--- config.mk ---
export PLATFORM = ihp-sg13g2
export DESIGN_NAME = peg_l2_mac_rx_ingress_ctrl
export DESIGN_NICKNAME = d
export VERILOG_FILES = /design/src/rtl/peg_l2_mac_rx_ingress_ctrl.sv
export SDC_FILE = /design/constraint.sdc
export NUM_CORES = 1
export LEC_CHECK = 0
export BUFFER_PORTS_ARGS = -buffer_cell sg13g2_buf_4
export CORE_MARGIN = 24
export CORE_UTILIZATION = 60
export DETAILED_ROUTE_END_ITERATION = 10
export HOLD_SLACK_MARGIN = 0.06
export PLACE_DENSITY = 0.82
export RECOVER_POWER = 25
export SLEW_MARGIN = 10
export SYNTH_ARGS = -nofsm -noshare
export SYNTH_HDL_FRONTEND = slang
export SYNTH_SLANG_ARGS = --single-unit
--- constraint.sdc ---
create_clock -name rmii_ref_clk -period 10.3 [get_ports rmii_ref_clk]
set_input_delay 2.06 -clock rmii_ref_clk [delete_from_list [all_inputs] [get_ports rmii_ref_clk]]
set_output_delay 2.06 -clock rmii_ref_clk [all_outputs]
set_load 0.02 [all_outputs]
--- src/rtl/peg_l2_mac_rx_ingress_ctrl.sv ---
// RMII receive ingress: writes accepted beats into the packet RAM, commits good packets as descriptors, drops the rest.
// Optional macro PEG_L2_MAC_RX_RUNT_FILTER_EN: when defined, error-free packets shorter than 64 bytes are dropped.
module peg_l2_mac_rx_ingress_ctrl #(
    parameter int PKT_DATA_W   = 8,
    parameter int PKT_SIZE_W   = 16,
    parameter int BUFF_ADDR_W  = 10,
    parameter int DESC_DEPTH_W = 2
) (
    input  logic                    rmii_ref_clk,
    input  logic                    rst_n,
    input  logic                    config_mac_rx_en,
    input  logic                    pkt_valid,
    input  logic                    pkt_sop,
    input  logic                    pkt_eop,
    input  logic                    pkt_error,
    input  logic [PKT_DATA_W-1:0]   pkt_data,
    output logic                    pkt_ready,
    output logic                    buff_wr_en,
    output logic [BUFF_ADDR_W-1:0]  buff_wr_addr,
    output logic [PKT_DATA_W-1:0]   buff_wr_data,
    output logic                    desc_valid,
    output logic [BUFF_ADDR_W-1:0]  desc_addr,
    output logic [PKT_SIZE_W-1:0]   desc_size,
    input  logic                    desc_ready,
    input  logic                    rel_valid,
    input  logic [PKT_SIZE_W-1:0]   rel_size,
    output logic [15:0]             drop_cntr
);

    localparam int BUFF_DEPTH = 1 << BUFF_ADDR_W;
    localparam int DESC_DEPTH = 1 << DESC_DEPTH_W;
    localparam int SUM_W      = PKT_SIZE_W + 2;
    localparam logic [SUM_W-1:0] DEPTH_S = SUM_W'(BUFF_DEPTH);

    typedef enum logic [1:0] {
        ST_IDLE = 2'd0,
        ST_RECV = 2'd1,
        ST_DROP = 2'd2
    } state_t;

    state_t                   r_state;
    state_t                   w_state_nxt;
    logic [BUFF_ADDR_W-1:0]   r_wptr;
    logic [BUFF_ADDR_W-1:0]   r_cptr;
    logic [BUFF_ADDR_W:0]     r_occ;
    logic [PKT_SIZE_W-1:0]    r_cur_size;
    logic                     r_wr_en;
    logic [BUFF_ADDR_W-1:0]   r_wr_addr;
    logic [PKT_DATA_W-1:0]    r_wr_data;
    logic [15:0]              r_drop_cntr;
    logic [BUFF_ADDR_W-1:0]   r_desc_addr_mem [DESC_DEPTH];
    logic [PKT_SIZE_W-1:0]    r_desc_size_mem [DESC_DEPTH];
    logic [DESC_DEPTH_W-1:0]  r_fifo_rd;
    logic [DESC_DEPTH_W-1:0]  r_fifo_wr;
    logic [DESC_DEPTH_W:0]    r_fifo_cnt;

    logic [BUFF_ADDR_W-1:0]   w_wptr_nxt;
    logic [BUFF_ADDR_W-1:0]   w_cptr_nxt;
    logic [PKT_SIZE_W-1:0]    w_cur_nxt;
    logic                     w_beat;
    logic [BUFF_ADDR_W-1:0]   w_bptr;
    logic [PKT_SIZE_W-1:0]    w_bcur;
    logic [PKT_SIZE_W-1:0]    w_fin_size;
    logic                     w_runt;
    logic                     w_push;
    logic [PKT_SIZE_W-1:0]    w_commit_size;
    logic [1:0]               w_drop_inc;
    logic                     w_sop_ok;
    logic                     w_fifo_full;
    logic                     w_pop;
    logic [SUM_W-1:0]         w_occ_sum;
    logic [SUM_W-1:0]         w_rel;
    logic [BUFF_ADDR_W:0]     w_occ_nxt;
    logic [16:0]              w_drop_sum;
    logic [15:0]              w_drop_nxt;

    // A beat fits when committed occupancy plus the in-flight bytes leaves at least one free byte.
    function automatic logic f_room(input logic [BUFF_ADDR_W:0] occ, input logic [PKT_SIZE_W-1:0] cur);
        f_room = (SUM_W'(occ) + SUM_W'(cur)) < DEPTH_S;
    endfunction

    assign w_fifo_full = (r_fifo_cnt == (DESC_DEPTH_W+1)'(DESC_DEPTH));
    assign w_pop       = (r_fifo_cnt != '0) & desc_ready;
    assign w_sop_ok    = config_mac_rx_en & ~w_fifo_full & f_room(r_occ, PKT_SIZE_W'(0));

    assign pkt_ready    = rst_n;
    assign buff_wr_en   = r_wr_en;
    assign buff_wr_addr = r_wr_addr;
    assign buff_wr_data = r_wr_data;
    assign desc_valid   = (r_fifo_cnt != '0);
    assign desc_addr    = r_desc_addr_mem[r_fifo_rd];
    assign desc_size    = r_desc_size_mem[r_fifo_rd];
    assign drop_cntr    = r_drop_cntr;

    // FSM state register.
    always_ff @(posedge rmii_ref_clk or negedge rst_n) begin
        if (!rst_n) begin
            r_state <= ST_IDLE;
        end else begin
            r_state <= w_state_nxt;
        end
    end

    // Next state, pointer/size updates, write strobe, commit and drop decisions.
    always_comb begin
        w_state_nxt   = r_state;
        w_wptr_nxt    = r_wptr;
        w_cptr_nxt    = r_cptr;
        w_cur_nxt     = r_cur_size;
        w_beat        = 1'b0;
        w_bptr        = r_wptr;
        w_bcur        = r_cur_size;
        w_fin_size    = '0;
        w_runt        = 1'b0;
        w_push        = 1'b0;
        w_commit_size = '0;
        w_drop_inc    = 2'd0;
        case (r_state)
            ST_IDLE: begin
                if (pkt_valid & pkt_sop) begin
                    if (w_sop_ok) begin
                        w_beat = 1'b1;
                        w_bptr = r_cptr;
                        w_bcur = '0;
                    end else begin
                        w_drop_inc  = 2'd1;
                        w_state_nxt = pkt_eop ? ST_IDLE : ST_DROP;
                    end
                end else begin
                    w_state_nxt = ST_IDLE;
                end
            end
            ST_RECV: begin
                if (pkt_valid & pkt_sop) begin
                    // Abort the packet in flight, then handle this beat as a fresh start.
                    w_wptr_nxt = r_cptr;
                    w_cur_nxt  = '0;
                    if (w_sop_ok) begin
                        w_drop_inc = 2'd1;
                        w_beat     = 1'b1;
                        w_bptr     = r_cptr;
                        w_bcur     = '0;
                    end else begin
                        w_drop_inc  = 2'd2;
                        w_state_nxt = pkt_eop ? ST_IDLE : ST_DROP;
                    end
                end else if (pkt_valid) begin
                    if (f_room(r_occ, r_cur_size)) begin
                        w_beat = 1'b1;
                    end else begin
                        w_wptr_nxt  = r_cptr;
                        w_cur_nxt   = '0;
                        w_drop_inc  = 2'd1;
                        w_state_nxt = pkt_eop ? ST_IDLE : ST_DROP;
                    end
                end else begin
                    w_state_nxt = ST_RECV;
                end
            end
            ST_DROP: begin
                if (pkt_valid & pkt_eop) begin
                    w_state_nxt = ST_IDLE;
                end else begin
                    w_state_nxt = ST_DROP;
                end
            end
            default: begin
                w_state_nxt = ST_IDLE;
            end
        endcase

        if (w_beat) begin
            w_fin_size = w_bcur + PKT_SIZE_W'(1);
`ifdef PEG_L2_MAC_RX_RUNT_FILTER_EN
            w_runt = (w_fin_size < PKT_SIZE_W'(64));
`else
            w_runt = 1'b0;
`endif
            if (pkt_eop) begin
                w_state_nxt = ST_IDLE;
                w_cur_nxt   = '0;
                if (pkt_error | w_runt) begin
                    w_drop_inc = w_drop_inc + 2'd1;
                    w_wptr_nxt = r_cptr;
                end else begin
                    w_push        = 1'b1;
                    w_commit_size = w_fin_size;
                    w_wptr_nxt    = w_bptr + BUFF_ADDR_W'(1);
                    w_cptr_nxt    = w_bptr + BUFF_ADDR_W'(1);
                end
            end else begin
                w_state_nxt = ST_RECV;
                w_wptr_nxt  = w_bptr + BUFF_ADDR_W'(1);
                w_cur_nxt   = w_fin_size;
            end
        end else begin
            w_fin_size = '0;
        end
    end

    // Occupancy and saturating drop-count next values; release larger than occupancy clamps to zero.
    always_comb begin
        w_occ_sum = SUM_W'(r_occ) + SUM_W'(w_commit_size);
        if (rel_valid) begin
            w_rel = SUM_W'(rel_size);
        end else begin
            w_rel = '0;
        end
        if (w_rel > w_occ_sum) begin
            w_occ_nxt = '0;
        end else begin
            w_occ_nxt = (BUFF_ADDR_W+1)'(w_occ_sum - w_rel);
        end
        w_drop_sum = 17'(r_drop_cntr) + 17'(w_drop_inc);
        if (w_drop_sum[16]) begin
            w_drop_nxt = 16'hFFFF;
        end else begin
            w_drop_nxt = w_drop_sum[15:0];
        end
    end

    // Write/commit pointers, sizes, registered RAM write port and drop counter.
    always_ff @(posedge rmii_ref_clk or negedge rst_n) begin
        if (!rst_n) begin
            r_wptr      <= '0;
            r_cptr      <= '0;
            r_occ       <= '0;
            r_cur_size  <= '0;
            r_wr_en     <= 1'b0;
            r_wr_addr   <= '0;
            r_wr_data   <= '0;
            r_drop_cntr <= 16'h0000;
        end else begin
            r_wptr      <= w_wptr_nxt;
            r_cptr      <= w_cptr_nxt;
            r_occ       <= w_occ_nxt;
            r_cur_size  <= w_cur_nxt;
            r_wr_en     <= w_beat;
            r_drop_cntr <= w_drop_nxt;
            if (w_beat) begin
                r_wr_addr <= w_bptr;
                r_wr_data <= pkt_data;
            end
        end
    end

    // Descriptor FIFO, first-word-fall-through; a push never meets a full FIFO because full blocks new packets.
    always_ff @(posedge rmii_ref_clk or negedge rst_n) begin
        if (!rst_n) begin
            for (int i = 0; i < DESC_DEPTH; i++) begin
                r_desc_addr_mem[i] <= '0;
                r_desc_size_mem[i] <= '0;
            end
            r_fifo_rd  <= '0;
            r_fifo_wr  <= '0;
            r_fifo_cnt <= '0;
        end else begin
            if (w_push) begin
                r_desc_addr_mem[r_fifo_wr] <= r_cptr;
                r_desc_size_mem[r_fifo_wr] <= w_commit_size;
                r_fifo_wr                  <= r_fifo_wr + DESC_DEPTH_W'(1);
            end
            if (w_pop) begin
                r_fifo_rd <= r_fifo_rd + DESC_DEPTH_W'(1);
            end
            case ({w_push, w_pop})
                2'b10:   r_fifo_cnt <= r_fifo_cnt + (DESC_DEPTH_W+1)'(1);
                2'b01:   r_fifo_cnt <= r_fifo_cnt - (DESC_DEPTH_W+1)'(1);
                default: r_fifo_cnt <= r_fifo_cnt;
            endcase
        end
    end

endmodule
--- ihp-sg13g2_excerpts/config.mk ---
# Excerpt of ihp-sg13g2/config.mk
# A value set with ?= is a default, which the design's own settings replace.
export DONT_USE_CELLS += \
sg13g2_lgcp_1 \
sg13g2_sighold \
sg13g2_slgcp_1 \
sg13g2_dfrbp_2
export MIN_ROUTING_LAYER    ?= Metal2
export MAX_ROUTING_LAYER    ?= Metal5
--- ihp-sg13g2_excerpts/tech.lef ---
# Excerpt of ihp-sg13g2/lef/sg13g2_tech.lef
LAYER Metal2
  TYPE ROUTING ;
  DIRECTION VERTICAL ;
  PITCH 0.48 ;
  WIDTH 0.20 ;
END Metal2
LAYER Metal3
  TYPE ROUTING ;
  DIRECTION HORIZONTAL ;
  PITCH 0.42 ;
  WIDTH 0.20 ;
END Metal3
LAYER Metal4
  TYPE ROUTING ;
  DIRECTION VERTICAL ;
  PITCH 0.48 ;
  WIDTH 0.20 ;
END Metal4
LAYER Metal5
  TYPE ROUTING ;
  DIRECTION HORIZONTAL ;
  PITCH 0.42 ;
  WIDTH 0.20 ;
END Metal5
# Excerpt of ihp-sg13g2/lef/sg13g2_stdcell.lef
SITE CoreSite
  CLASS CORE ;
  SIZE 0.48 BY 3.78 ;
END CoreSite
--- ihp-sg13g2_excerpts/setRC.tcl ---
# Excerpt of ihp-sg13g2/setRC.tcl
# kohm/um and pF/um, for estimates until the routed wires are extracted.
set_layer_rc -layer Metal2 -resistance 2.53519E-03 -capacitance 1.69121E-04
set_layer_rc -layer Metal3 -resistance 1.54329E-03 -capacitance 1.82832E-04
set_layer_rc -layer Metal4 -resistance 6.31424E-04 -capacitance 1.66454E-04
set_layer_rc -layer Metal5 -resistance 6.84051E-04 -capacitance 8.57431E-05
set_wire_rc -signal -resistance 2.07259E-03 -capacitance 1.73072E-04
set_wire_rc -clock -resistance 2.48603E-03 -capacitance 1.44812E-04
--- ihp-sg13g2_excerpts/cells.lib ---
/* Excerpt of the cell library that the flow read, with its values unchanged. Cells: for some kinds
   of gate, the type with the most instances after synthesis of the first run. Some cells of the
   worst setup path after synthesis of the first run are included. Some of that path's arcs have
   their delay table, with only the index points near the path's slews and loads. Of an arc's
   conditions, only those that set its delay on the path are kept. Everything else is left out. */
/* ihp-sg13g2/lib/sg13g2_stdcell_typ_1p20V_25C.lib */
library (sg13g2_stdcell_typ_1p20V_25C) {
  delay_model : table_lookup;
  capacitive_load_unit (1,pf);
  leakage_power_unit : "1pW";
  time_unit : "1ns";
  voltage_unit : "1V";
  nom_temperature : 25;
  nom_voltage : 1.2;
  operating_conditions (sg13g2_stdcell_typ_1p20V_25C) {
    process : 1;
    temperature : 25;
    voltage : 1.2;
  }
  lu_table_template (TIMING_DELAY_7x7ds1) {
    variable_1 : input_net_transition;
    variable_2 : total_output_net_capacitance;
  }
  cell (sg13g2_a221oi_1) {
    area : 14.5152;
    pin (Y) {
      direction : "output";
      function : "!((A1*A2)+(B1*B2)+C1)";
      timing () {
        related_pin : "B2";
        timing_sense : negative_unate;
        timing_type : combinational;
        when : "(A1 * !A2 * B1 * !C1)";
        cell_rise (TIMING_DELAY_7x7ds1) {
          index_1 ("0.0186, 0.0966");
          index_2 ("0.001, 0.0234, 0.039");
          values ( \
            "0.107336, 0.3069, 0.444153", \
            "0.136267, 0.33759, 0.475176" \
          );
        }
      }
    }
    pin (A1) {
      direction : "input";
      capacitance : 0.00296655;
    }
    pin (A2) {
      direction : "input";
      capacitance : 0.00300247;
    }
    pin (B1) {
      direction : "input";
      capacitance : 0.00292453;
    }
    pin (B2) {
      direction : "input";
      capacitance : 0.00302059;
    }
    pin (C1) {
      direction : "input";
      capacitance : 0.0028559;
    }
  }
  cell (sg13g2_and2_1) {
    area : 9.072;
    pin (X) {
      direction : "output";
      function : "(A*B)";
      timing () {
        related_pin : "B";
        timing_sense : positive_unate;
        timing_type : combinational;
        cell_rise (TIMING_DELAY_7x7ds1) {
          index_1 ("0.0186, 0.0966");
          index_2 ("0.001, 0.0234");
          values ( \
            "0.0708644, 0.139707", \
            "0.101782, 0.171414" \
          );
        }
      }
    }
    pin (A) {
      direction : "input";
      capacitance : 0.00254256;
    }
    pin (B) {
      direction : "input";
      capacitance : 0.00253612;
    }
  }
  cell (sg13g2_buf_1) {
    area : 7.2576;
    cell_leakage_power : 110.317;
    pin (X) {
      direction : "output";
      function : "A";
    }
    pin (A) {
      direction : "input";
      capacitance : 0.00226339;
    }
  }
  cell (sg13g2_dfrbpq_1) {
    area : 48.9888;
    cell_leakage_power : 510.516;
    pin (Q) {
      direction : "output";
      function : "IQ";
    }
    pin (CLK) {
      direction : "input";
      capacitance : 0.00276968;
    }
    pin (D) {
      direction : "input";
      capacitance : 0.00141962;
    }
    pin (RESET_B) {
      direction : "input";
      capacitance : 0.00508666;
    }
    ff (IQ,IQN) {
      clear : "RESET_B'";
      clocked_on : "CLK";
      next_state : "D";
    }
  }
  cell (sg13g2_nand2_1) {
    area : 7.2576;
    cell_leakage_power : 81.2456;
    pin (Y) {
      direction : "output";
      function : "!(A*B)";
    }
    pin (A) {
      direction : "input";
      capacitance : 0.00288593;
    }
    pin (B) {
      direction : "input";
      capacitance : 0.00297812;
    }
  }
  cell (sg13g2_nand4_1) {
    area : 10.8864;
    pin (Y) {
      direction : "output";
      function : "!(A*B*C*D)";
      timing () {
        related_pin : "D";
        timing_sense : negative_unate;
        timing_type : combinational;
        cell_fall (TIMING_DELAY_7x7ds1) {
          index_1 ("0.0186, 0.0966");
          index_2 ("0.001, 0.0234");
          values ( \
            "0.0829563, 0.26089", \
            "0.108794, 0.289985" \
          );
        }
      }
    }
    pin (A) {
      direction : "input";
      capacitance : 0.00287103;
    }
    pin (B) {
      direction : "input";
      capacitance : 0.00301034;
    }
    pin (C) {
      direction : "input";
      capacitance : 0.00302907;
    }
    pin (D) {
      direction : "input";
      capacitance : 0.00299934;
    }
  }
  cell (sg13g2_nor2b_2) {
    area : 12.7008;
    pin (Y) {
      direction : "output";
      function : "!(A+!B_N)";
      timing () {
        related_pin : "B_N";
        timing_sense : positive_unate;
        timing_type : combinational;
        cell_rise (TIMING_DELAY_7x7ds1) {
          index_1 ("0.0186, 0.0966");
          index_2 ("0.001, 0.0468");
          values ( \
            "0.0785573, 0.213982", \
            "0.116584, 0.252127" \
          );
        }
      }
    }
    pin (A) {
      direction : "input";
      capacitance : 0.00567165;
    }
    pin (B_N) {
      direction : "input";
      capacitance : 0.00268047;
    }
  }
  cell (sg13g2_o21ai_1) {
    area : 9.072;
    cell_leakage_power : 126.64;
    pin (Y) {
      direction : "output";
      function : "!((A1+A2)*B1)";
    }
    pin (A1) {
      direction : "input";
      capacitance : 0.00337155;
    }
    pin (A2) {
      direction : "input";
      capacitance : 0.0033406;
    }
    pin (B1) {
      direction : "input";
      capacitance : 0.00320963;
    }
  }
  cell (sg13g2_xor2_1) {
    area : 14.5152;
    pin (X) {
      direction : "output";
      function : "(A^B)";
      timing () {
        related_pin : "B";
        timing_sense : positive_unate;
        timing_type : combinational;
        when : "!A";
        cell_rise (TIMING_DELAY_7x7ds1) {
          index_1 ("0.0966, 0.174, 0.3294");
          index_2 ("0.001, 0.0234");
          values ( \
            "0.106176, 0.236836", \
            "0.127468, 0.258204", \
            "0.158904, 0.289961" \
          );
        }
      }
    }
    pin (A) {
      direction : "input";
      capacitance : 0.00574527;
    }
    pin (B) {
      direction : "input";
      capacitance : 0.00513561;
    }
  }
}
The excerpt's cells in the synthesized netlist of the first run --
Instances and area:
- dfrbpq_1 | count 170, total area 8328.1 sq um
- nand2_1 | count 168, total area 1219.3 sq um
- o21ai_1 | count 135, total area 1224.7 sq um
- buf_1 | count 97, total area 704.0 sq um
- and2_1 | count 41, total area 372.0 sq um
- a221oi_1 | count 23, total area 333.8 sq um
- xor2_1 | count 14, total area 203.2 sq um
- nand4_1 | count 14, total area 152.4 sq um
- nor2b_2 | count 2, total area 25.4 sq um
- other types (35) | count 634, total area 7757.8 sq um
- all cells | count 1298, total area 20320.7 sq um

Cell delays on the worst setup path before layout of the first run --
No wires, ideal clock.
Launch: kind input -> register, arrival at the input port 2.0600 ns
Arc by arc:
- buf_8 | arc A to X, edges rise to rise, slew at the input 0.0000 ns, load capacitance 0.0244 pF, arc delay 0.0560 ns
- nor2b_2 | arc B_N to Y, edges rise to rise, slew at the input 0.0248 ns, load capacitance 0.0087 pF, arc delay 0.1044 ns
- nand4_1 | arc D to Y, edges rise to fall, slew at the input 0.0548 ns, load capacitance 0.0119 pF, arc delay 0.1820 ns
- nor3_2 | arc B to Y, edges fall to rise, slew at the input 0.1681 ns, load capacitance 0.0031 pF, arc delay 0.1127 ns
- a221oi_1 | arc B2 to Y, edges rise to fall, slew at the input 0.0732 ns, load capacitance 0.0036 pF, arc delay 0.0823 ns
- buf_4 | arc A to X, edges fall to fall, slew at the input 0.0743 ns, load capacitance 0.0313 pF, arc delay 0.1104 ns
- buf_16 | arc A to X, edges fall to fall, slew at the input 0.0400 ns, load capacitance 0.0480 pF, arc delay 0.0817 ns
- buf_16 | arc A to X, edges fall to fall, slew at the input 0.0256 ns, load capacitance 0.0313 pF, arc delay 0.0718 ns
- nand3_1 | arc A to Y, edges fall to rise, slew at the input 0.0221 ns, load capacitance 0.0031 pF, arc delay 0.0328 ns
- nand4_1 | arc B to Y, edges rise to fall, slew at the input 0.0396 ns, load capacitance 0.0030 pF, arc delay 0.0939 ns
- a221oi_1 | arc B2 to Y, edges fall to rise, slew at the input 0.0734 ns, load capacitance 0.0039 pF, arc delay 0.1533 ns
- buf_4 | arc A to X, edges rise to rise, slew at the input 0.1199 ns, load capacitance 0.0167 pF, arc delay 0.1346 ns
- nand3_1 | arc C to Y, edges rise to fall, slew at the input 0.0383 ns, load capacitance 0.0058 pF, arc delay 0.0930 ns
- a221oi_1 | arc B1 to Y, edges fall to rise, slew at the input 0.0768 ns, load capacitance 0.0090 pF, arc delay 0.1883 ns
- nand2_2 | arc B to Y, edges rise to fall, slew at the input 0.1822 ns, load capacitance 0.0113 pF, arc delay 0.1015 ns
- a221oi_1 | arc B2 to Y, edges fall to rise, slew at the input 0.0635 ns, load capacitance 0.0076 pF, arc delay 0.1833 ns
- a21o_1 | arc A2 to X, edges rise to rise, slew at the input 0.1650 ns, load capacitance 0.0031 pF, arc delay 0.1461 ns
- a221oi_1 | arc B2 to Y, edges rise to fall, slew at the input 0.0313 ns, load capacitance 0.0086 pF, arc delay 0.0875 ns
- or3_2 | arc A to X, edges fall to fall, slew at the input 0.1061 ns, load capacitance 0.0061 pF, arc delay 0.2070 ns
- a221oi_1 | arc B2 to Y, edges fall to rise, slew at the input 0.0459 ns, load capacitance 0.0052 pF, arc delay 0.1552 ns
- xor2_1 | arc B to X, edges rise to rise, slew at the input 0.1353 ns, load capacitance 0.0026 pF, arc delay 0.1261 ns
- and2_1 | arc B to X, edges rise to rise, slew at the input 0.0690 ns, load capacitance 0.0014 pF, arc delay 0.0921 ns
At the end point: arrival 4.6559 ns, data required time 10.1839 ns, setup slack 5.5279 ns

==> impl_metrics.tcl, run 1 <==
set metrics [dict create \
    cap_violations 0 \
    rsz0062_at_grt "false" \
    synth_common_cells "dfrbpq_1, nand2_1, o21ai_1" \
    grt_pass1_vias 9785 \
    dpl.cell_count 1369 \
    cts.htree.levels 5 \
    clk_pin_slew_ns 0.03 \
    antenna_found_initial 0 \
    end_kind "flip-flop" \
    clockRootBuffer "buf_8" \
    synth_ff_type "dfrbpq_1" \
    outcome "finished with violations" \
    worstPathMaxFanout 8 \
    clkLatencyLatePin_ns 0.37 \
    total_power_mw 2.56 \
    required_ns 10.55 \
    power_density_mw_per_mm2 114 \
    cts-resized-gates 0 \
    max_clock_freq_ghz 0.184 \
    worst_r2r_path_depth 21 \
    critPathLaunchType "input pin" \
    setup_violations 0 \
    antenna_left 0 \
    ys_seq_elements 170 \
    stdcell_count 1428 \
    die_y_um 232 \
    synthCells 1298 \
    die_w_um 232 \
    ios 96 \
    cts_buffers 49 \
    worst_hold_slack_ns 0.285 \
    grt_max_degree 17 \
    finalHoldViolations 0 \
    synth.most_common_cell "dfrbpq_1" \
    finalCritPeriodShare_pct 52.8 \
    n_tap_cell 0 \
    yosysTopAreaCellShare_pct 41.0 \
    yosysWarnings 1 \
    cts.path.max_buffers 3 \
    first_pass_iters 4 \
    viasPerCell 6.96 \
    fin_skew_ns 0.00843 \
    grt_remaining_overflow 0 \
    yosys.cell_types.count 44 \
    tns_ns 0 \
    yosysTopAreaCell "dfrbpq_1" \
    violations "max-fanout violations" \
    worstSetupEndpoint "r_occ[10]" \
    holdCritStartpoint "r_desc_size_mem[16]" \
    slew_violations 0 \
    dieArea_mm2 0.0538 \
    coreArea_mm2 0.0334 \
    synth_area_mm2 0.0203 \
    place_congestion 0.522 \
    cts_tree "built" \
    crit_type "input pin to flip-flop" \
    drv_fanout 1 \
    clock_sinks 170 \
    port-buffer-count 90 \
    num_rows 48 \
    drt_wl_total_mm 41.3 \
    worstSetupStartpoint "pkt_valid" \
    grt_pass1_wl_mm 66.1 \
    synth.area.top_cells "dfrbpq_1, o21ai_1, nand2_1" \
    critical_path_arrival_ns 5.69 \
    worst_pin_slew_ns 0.536 \
    drc 0 \
    initial_core_util_pct 60.9 \
    vdd_ir_drop_max_uv 1720 \
    seq_area_frac_synth_pct 41.0 \
    drt-wirelength-per-cell_um 28.9 \
    dp_hpwl_mm 30.8 \
    rrSetupSlack_ns 6.21 \
    max-slew-margin-rel_pct 78.6 \
    drive_above_1_share_pct 10.9 \
    rr_startpoint "r_cur_size[1]" \
    nets 1453 \
    postCtsHoldBufs 0 \
    num_vias 9942 \
    antenna_cells 0 \
    p_leak_nw 842 \
    synth.avg_cell_area_um2 15.7 \
    track_usage_pct 10.1 \
    final.fill_count 1550 \
    period_minus_slack_ns 5.43 \
    drtIter0Drc 737 \
    area_growth_pct 10.5 \
    timing.rr.end "r_occ[10]" \
    hp-class "flip-flop to flip-flop" \
    cts_setup_buffers 0 \
]
metrics by stage:
| step | instance area [um2] | setup WS (ns) | util [%] |
|---|---|---|---|
| after floorplan | 20400 | 5.53 | - |
| after global placement | 21100 | 4.79 | 63.1 |
| after detailed placement | 21100 | 4.56 | 63.1 |
| after CTS | 22600 | 4.93 | 67.8 |
| after global routing | 22500 | 4.56 | 67.3 |
| final | 22500 | 4.87 | 67.3 |
layer usage:
metal   global-route usage, %  routed length, um  up-vias
Metal1                      -                  -     4888
Metal2                   26.9              22400     4705
Metal3                   14.6              16900      349
Metal4                  0.426               2030        0
Metal5                      0                  0        -
power breakdown:
part / internal (mW) / switching (mW)
registers: 1.14 / 0.101
clock network: 0.463 / 0.222
logic: 0.307 / 0.329
total: 1.91 / 0.651
area by class of cell:
class | instances | area, um2 | area share (%)
Clock buffer | 49 | 1500 | 6.70
Clock inverter | 10 | 54.4 | 0.242
Inverter | 36 | 200 | 0.889
Multi-Input combinational cell | 951 | 10300 | 46.0
Sequential cell | 170 | 8330 | 37.1
Tie cell | 5 | 36.3 | 0.162
Timing Repair Buffer | 207 | 2000 | 8.92
flip-flops by register name, indices dropped and copies added (netlist names):
register,cells
r_cptr,10
buff_wr_en,1
r_fifo_cnt,3
r_cur_size,11
r_state,2
r_fifo_rd,2
drop_cntr,16
r_fifo_wr,2
buff_wr_addr,10
r_wptr,10
r_desc_size_mem,44
buff_wr_data,8
r_occ,11
r_desc_addr_mem,40
how the worst min path moves through the flow:
stage | end | slack (ns) | depth (start not counted)
CTS | r_desc_size_mem[55] | 0.29 | 2
floorplan | r_desc_addr_mem[21] | 0.26 | 2
global route | r_desc_size_mem[38] | 0.30 | 2
global placement | r_desc_size_mem[33] | 0.27 | 2
finish | r_desc_size_mem[16] | 0.29 | 2
detailed placement | r_desc_size_mem[6] | 0.28 | 2
cells in the final DEF (no fill, tap or decap), types with 4 or more instances in the layout:
| cell type | synthesis | final |
|---|---|---|
| a21o_1 | 36 | 36 |
| a21oi_1 | 80 | 80 |
| a21oi_2 | 6 | 6 |
| a221oi_1 | 23 | 23 |
| a22oi_1 | 16 | 16 |
| and2_1 | 41 | 41 |
| and3_1 | 5 | 5 |
| and4_1 | 7 | 7 |
| and4_2 | 4 | 4 |
| buf_1 | 97 | 138 |
| buf_16 | 2 | 16 |
| buf_4 | 7 | 69 |
| buf_8 | 17 | 33 |
| dfrbpq_1 | 170 | 170 |
| inv_1 | 34 | 44 |
| mux2_1 | 63 | 63 |
| mux4_1 | 21 | 21 |
| nand2_1 | 168 | 168 |
| nand2b_1 | 17 | 17 |
| nand3_1 | 47 | 47 |
| nand3b_1 | 11 | 11 |
| nand4_1 | 14 | 14 |
| nor2_1 | 84 | 84 |
| nor2_2 | 8 | 8 |
| nor2b_1 | 16 | 16 |
| nor3_1 | 40 | 40 |
| nor4_1 | 9 | 9 |
| o21ai_1 | 135 | 135 |
| or2_1 | 12 | 12 |
| or3_1 | 5 | 5 |
| or4_1 | 6 | 6 |
| tielo | 1 | 5 |
| xnor2_1 | 45 | 45 |
| xor2_1 | 14 | 14 |
critical path, stage by stage:
cell and delay (ns):
buf_4 0.09, nor2b_2 0.13, nand4_1 0.21, nor3_2 0.13, a221oi_1 0.20, buf_1 0.18, buf_1 0.15, buf_1 0.15
a21oi_1 0.18, and2_1 0.18, nand4_1 0.29, a21o_1 0.19, a221oi_1 0.18, a21o_1 0.23, nand2_2 0.09, a221oi_1 0.31
nor3_2 0.15, a21o_1 0.13, a221oi_1 0.19, xor2_1 0.14, and2_1 0.10
cell families after synthesis:
family / count (synthesis) / synth area share, %
multiplexers: 87 / 9.86
AO/OA/AOI/OAI: 296 / 14.8
other: 1 / 0.0357
buffers and inverters: 176 / 8.13
flip-flops: 170 / 41.0
XOR/XNOR: 59 / 4.21
AND/OR/NAND/NOR: 509 / 22.0
(Power assumes the default switching activity.)
==> run 2, diff against run 1 <==
Clock period 10.3 ns to 5.27 ns, I/O delays scaled along.
==> impl_metrics.tcl, run 2 (synthesis gave the netlist of run 1 again) <==
set metrics [dict create \
    outcome "finished with violations" \
    violations "max-fanout violations" \
    final.fill_count 1570 \
    worst_pin_slew_ns 0.563 \
    switching_share_pct 24.9 \
    grt_pass1_wl_mm 62.5 \
    num_vias 9688 \
    antenna_left 0 \
    clockRootBuffer "buf_8" \
    finalHoldViolations 0 \
    end_kind "flip-flop" \
    dieArea_mm2 0.0538 \
    power_density_mw_per_mm2 222 \
    rrSetupSlack_ns 1.36 \
    cts.htree.levels 5 \
    worstPathMaxFanout 8 \
    cts_setup_buffers 0 \
    setup_violations 0 \
    p_clk_share_pct 26.4 \
    p_leak_nw 834 \
    grt_max_degree 17 \
    required_ns 5.51 \
    ios 96 \
    place_congestion 0.516 \
    period_minus_slack_ns 4.26 \
    worst_r2r_path_depth 21 \
    nets 1448 \
    cts_buffers 49 \
    postLayoutSetupSlackWorst_ns 1.01 \
    cts.path.max_buffers 3 \
    grt_remaining_overflow 0 \
    drt_wl_total_mm 39.5 \
    worstSetupStartpoint "pkt_valid" \
    drt-wirelength-per-cell_um 27.8 \
    worstSetupEndpoint "r_occ[3]" \
    layout_common_cells "dfrbpq_1, nand2_1, o21ai_1" \
    p_seq_share_pct 48.4 \
    grt_pass1_vias 9377 \
    timing.rr.end "r_occ[3]" \
    largest_reg_flops 44 \
    multi_input_area_mm2 0.0103 \
    finalCritPeriodShare_pct 80.9 \
    regMostFlops "r_desc_size_mem" \
    cts-resized-gates 0 \
    drive_above_1_share_pct 12.3 \
    seq_area_mm2 0.00833 \
    whs_path_depth 2 \
    antenna_found_initial 0 \
    antenna_cells 0 \
    port-buffer-count 90 \
    final_util_pct 67.6 \
    first_pass_iters 4 \
    initial_core_util_pct 60.9 \
    viasPerCell 6.81 \
    critical_path_arrival_ns 4.50 \
    slew_violations 0 \
    clk_pin_slew_ns 0.03 \
    critPathLaunchType "input pin" \
    num_rows 48 \
    drtIter0Drc 647 \
    dp_hpwl_mm 30.2 \
    cap_violations 0 \
    drc 0 \
    cts_tree "built" \
    place_ws_ns 0.725 \
    dpl-instance-area_mm2 0.0210 \
    final_common_cell "dfrbpq_1" \
    track_usage_pct 9.54 \
    hp-class "flip-flop to flip-flop" \
    area_growth_pct 11.0 \
    max_clock_freq_ghz 0.235 \
    coreArea_mm2 0.0334 \
    fin_skew_ns 0.0116 \
    die_w_um 232 \
    internal_power_mw 3.77 \
    comb_power_share_pct 25.2 \
    max-slew-margin-rel_pct 77.5 \
    n_tap_cell 0 \
    vdd_ir_drop_max_uv 3740 \
    power_switching_mw 1.25 \
    clock_sinks 170 \
    postCtsHoldBufs 0 \
    drv_fanout 1 \
    tns_ns 0 \
    crit_type "input pin to flip-flop" \
    design_area_mm2 0.0226 \
    rsz0062_at_grt "false" \
    die_y_um 232 \
    rr_startpoint "r_fifo_cnt[0]" \
    clkLatencyLatePin_ns 0.37 \
]
==> run 2: worst min path at each step <==
stage	end	from	slack, ns
final	r_desc_size_mem[8]	r_desc_size_mem[8]	0.28
after global routing	r_desc_addr_mem[25]	r_desc_addr_mem[25]	0.29
after CTS	r_desc_size_mem[8]	r_desc_size_mem[8]	0.28
after detailed placement	r_desc_size_mem[3]	r_desc_size_mem[3]	0.28
after global placement	r_desc_size_mem[21]	r_desc_size_mem[21]	0.27
after floorplan	r_desc_addr_mem[21]	r_desc_addr_mem[21]	0.26
==> run 2: cell type report <==
| type | instances | area share, % |
|---|---|---|
| clock buffer | 49 | 6.67 |
| clock inverter | 10 | 0.241 |
| sequential | 170 | 36.9 |
| timing repair buffer | 202 | 9.33 |
| tie | 5 | 0.161 |
| inverter | 36 | 0.885 |
| multi-input combinational | 951 | 45.8 |
==> run 2: routing by layer <==
layer	track usage (%)	vias up	routed length, um
Metal1	-	4878	-
Metal2	24.8	4489	21100
Metal3	14.1	321	16400
Metal4	0.418	0	2040
Metal5	0	-	0
==> run 2: worst max-delay path, cell delays in order <==
cell and delay [ns]:
buf_4 0.09, nor2b_2 0.13, nand4_1 0.22, nor3_2 0.12, a221oi_1 0.15, buf_1 0.17, buf_1 0.16, buf_1 0.16
a21oi_1 0.15, nor3_1 0.09, o21ai_1 0.27, nand3b_1 0.19, buf_1 0.17, nand3_1 0.07, a21o_1 0.11, nand3_1 0.25
nor2_2 0.17, nor3_1 0.09, nor2b_1 0.08, a221oi_1 0.24, buf_1 0.21, nor2b_1 0.13
==> run 2: power groups by stage <==
| stage | sequential (mW) | clock (mW) | combinational [mW] |
|---|---|---|---|
| after floorplan | 2.37 | 0 | 0.930 |
| after global placement | 2.42 | 0 | 1.23 |
| after detailed placement | 2.43 | 0 | 1.25 |
| after CTS | 2.43 | 1.33 | 1.27 |
| after global routing | 2.46 | 1.39 | 1.37 |
| final | 2.43 | 1.32 | 1.27 |
==> run 2: per-stage QoR <==
step	cells	total power, mW	hold WS (ns)
finish	1423	5.02	0.284
global route	1423	5.22	0.293
CTS	1423	5.03	0.284
detailed placement	1364	3.69	0.276
global placement	1364	3.65	0.271
floorplan	1302	3.30	0.262
==> run 3, diff against run 2 <==
Clock period 5.27 ns to 4.1 ns, I/O delays scaled along.
==> impl_metrics.tcl, run 3 (synthesis gave the netlist of run 1 again) <==
set metrics [dict create \
    die_y_um 232 \
    port-buffer-count 90 \
    cts_tree "built" \
    critPathLaunchType "input pin" \
    crit_path_frequent_cell "buf_1" \
    max_clock_freq_ghz 0.269 \
    outcome "finished with violations" \
    finalHoldViolations 0 \
    grt_pass1_wl_mm 66.1 \
    worstPathMaxFanout 8 \
    antenna_left 0 \
    dieArea_mm2 0.0538 \
    drc 0 \
    power_density_mw_per_mm2 286 \
    metal4WireLength_mm 2.27 \
    nets 1468 \
    wl_metal3_mm 17.1 \
    clock_sinks 170 \
    crit_type "input pin to flip-flop" \
    postCtsHoldBufs 0 \
    clockRootBuffer "buf_8" \
    drv_fanout 1 \
    drt-metal2-wl_mm 22.5 \
    clk_pin_slew_ns 0.03 \
    grt_max_degree 17 \
    n_tap_cell 0 \
    rrSetupSlack_ns 0.40 \
    violations "max-fanout violations" \
    cts_buffers 49 \
    slew_violations 0 \
    tns_ns 0 \
    die_w_um 232 \
    grt_remaining_overflow 0 \
    area_growth_pct 11.8 \
    num_vias 10100 \
    period_minus_slack_ns 3.72 \
    num_rows 48 \
    top_usage_layer "Metal2" \
    cts.path.max_buffers 3 \
    grt_use_metal3_pct 14.7 \
    multi_input_area_mm2 0.0103 \
    antenna_found_initial 0 \
    track_usage_pct 10.1 \
    vdd_ir_drop_max_uv 6590 \
    cts-resized-gates 0 \
    place_congestion 0.520 \
    cts_setup_buffers 0 \
    largest_reg_flops 44 \
    drt_wl_total_mm 41.9 \
    rsz0062_at_grt "false" \
    grt_pass1_vias 9780 \
    dp_hpwl_mm 31.1 \
    hp-class "flip-flop to flip-flop" \
    fin_skew_ns 0.0198 \
    finalCritPeriodShare_pct 90.8 \
    viasPerCell 7.02 \
    max_stage_delay_ns 0.23 \
    regMostFlops "r_desc_size_mem" \
    end_kind "flip-flop" \
    drtIter0Drc 799 \
    layout_common_cells "dfrbpq_1, nand2_1, o21ai_1" \
    worst_path_max_delay_cell "a221oi_1" \
    metal4_usage_pct 0.289 \
    clkLatencyLatePin_ns 0.38 \
    max-slew-margin-rel_pct 82.8 \
    drive_above_1_share_pct 12.3 \
    p_leak_nw 836 \
    initial_core_util_pct 60.9 \
    design_area_mm2 0.0227 \
    final_common_cell "dfrbpq_1" \
    cts.htree.levels 5 \
    antenna_cells 0 \
    cap_violations 0 \
    seq_area_mm2 0.00833 \
    dpl-instance-area_mm2 0.0212 \
    first_pass_iters 5 \
    critical_path_arrival_ns 3.96 \
    final.fill_count 1510 \
    ios 96 \
    required_ns 4.34 \
    drt-wirelength-per-cell_um 29.0 \
    coreArea_mm2 0.0334 \
    worst_pin_slew_ns 0.432 \
    cp_cell_sequence "buf_4, nor2b_2, nand4_1, nor2_1, a221oi_1, buf_2, buf_1, a21oi_1, a221oi_1, buf_1, buf_1, buf_1, and4_2, nor3_1, a22oi_1, o21ai_1, o21ai_1, a22oi_1, o21ai_1, or3_1, nand3_1, a221oi_1, buf_1, nor2b_1" \
    grtUsagemetal2_pct 27.0 \
    setup_violations 0 \
]
[run 3: metrics by stage]
| stage | power (mW) | worst slack (ns) | utilization (%) | hold slack, ns | cells |
|---|---|---|---|---|---|
| 6_report | 6.49 | 0.377 | 68.1 | 0.285 | 1443 |
| 5_1_grt | 6.74 | 0.00549 | 68.1 | 0.295 | 1443 |
| 4_1_cts | 6.49 | 0.450 | 68.1 | 0.284 | 1443 |
| 3_5_place_dp | 4.75 | 0.0803 | 63.5 | 0.275 | 1384 |
| 3_3_place_gp | 4.70 | 0.212 | 63.5 | 0.271 | 1384 |
| 2_1_floorplan | 4.24 | 0.568 | - | 0.262 | 1302 |
[run 3: worst max-delay path: cells and delay by family]
kind            cells  cell delay (ns)
buf+inv             7             1.04
compound gates      9             1.30
simple gates        8             0.79
[run 3: metal layers]
metal   share of wire (%)  up-vias
Metal5              0.053        -
Metal2                 54     4793
Metal3                 41      406
Metal4                5.4        2
Metal1                  -     4927
[run 3: cell type report]
cell class,count,area share [%]
clock buffer,49,6.62
clock inverter,10,0.240
inverter,36,0.879
multi-input combinational,951,45.5
sequential,170,36.7
tie,5,0.160
timing repair buffer,222,9.94
[run 3: path summary, 6_finish.rpt]
| kind | from | end | depth (start not counted) |
|---|---|---|---|
| max | pkt_valid | r_occ[6] | 24 |
| min | r_desc_size_mem[5] | r_desc_size_mem[5] | 2 |
| max reg2reg | r_cur_size[1] | r_occ[6] | 24 |
| min reg2reg | r_desc_size_mem[5] | r_desc_size_mem[5] | 2 |
| max in group asynchronous | rst_n | r_desc_addr_mem[30] | 6 |
| min in group asynchronous | rst_n | r_cur_size[4] | 1 |
[run 3: power breakdown]
| part | total (mW) | switching, mW | internal [mW] |
|---|---|---|---|
| clock network | 1.72 | 0.553 | 1.16 |
| logic | 1.64 | 0.821 | 0.821 |
| registers | 3.13 | 0.268 | 2.86 |
| total | 6.49 | 1.64 | 4.85 |
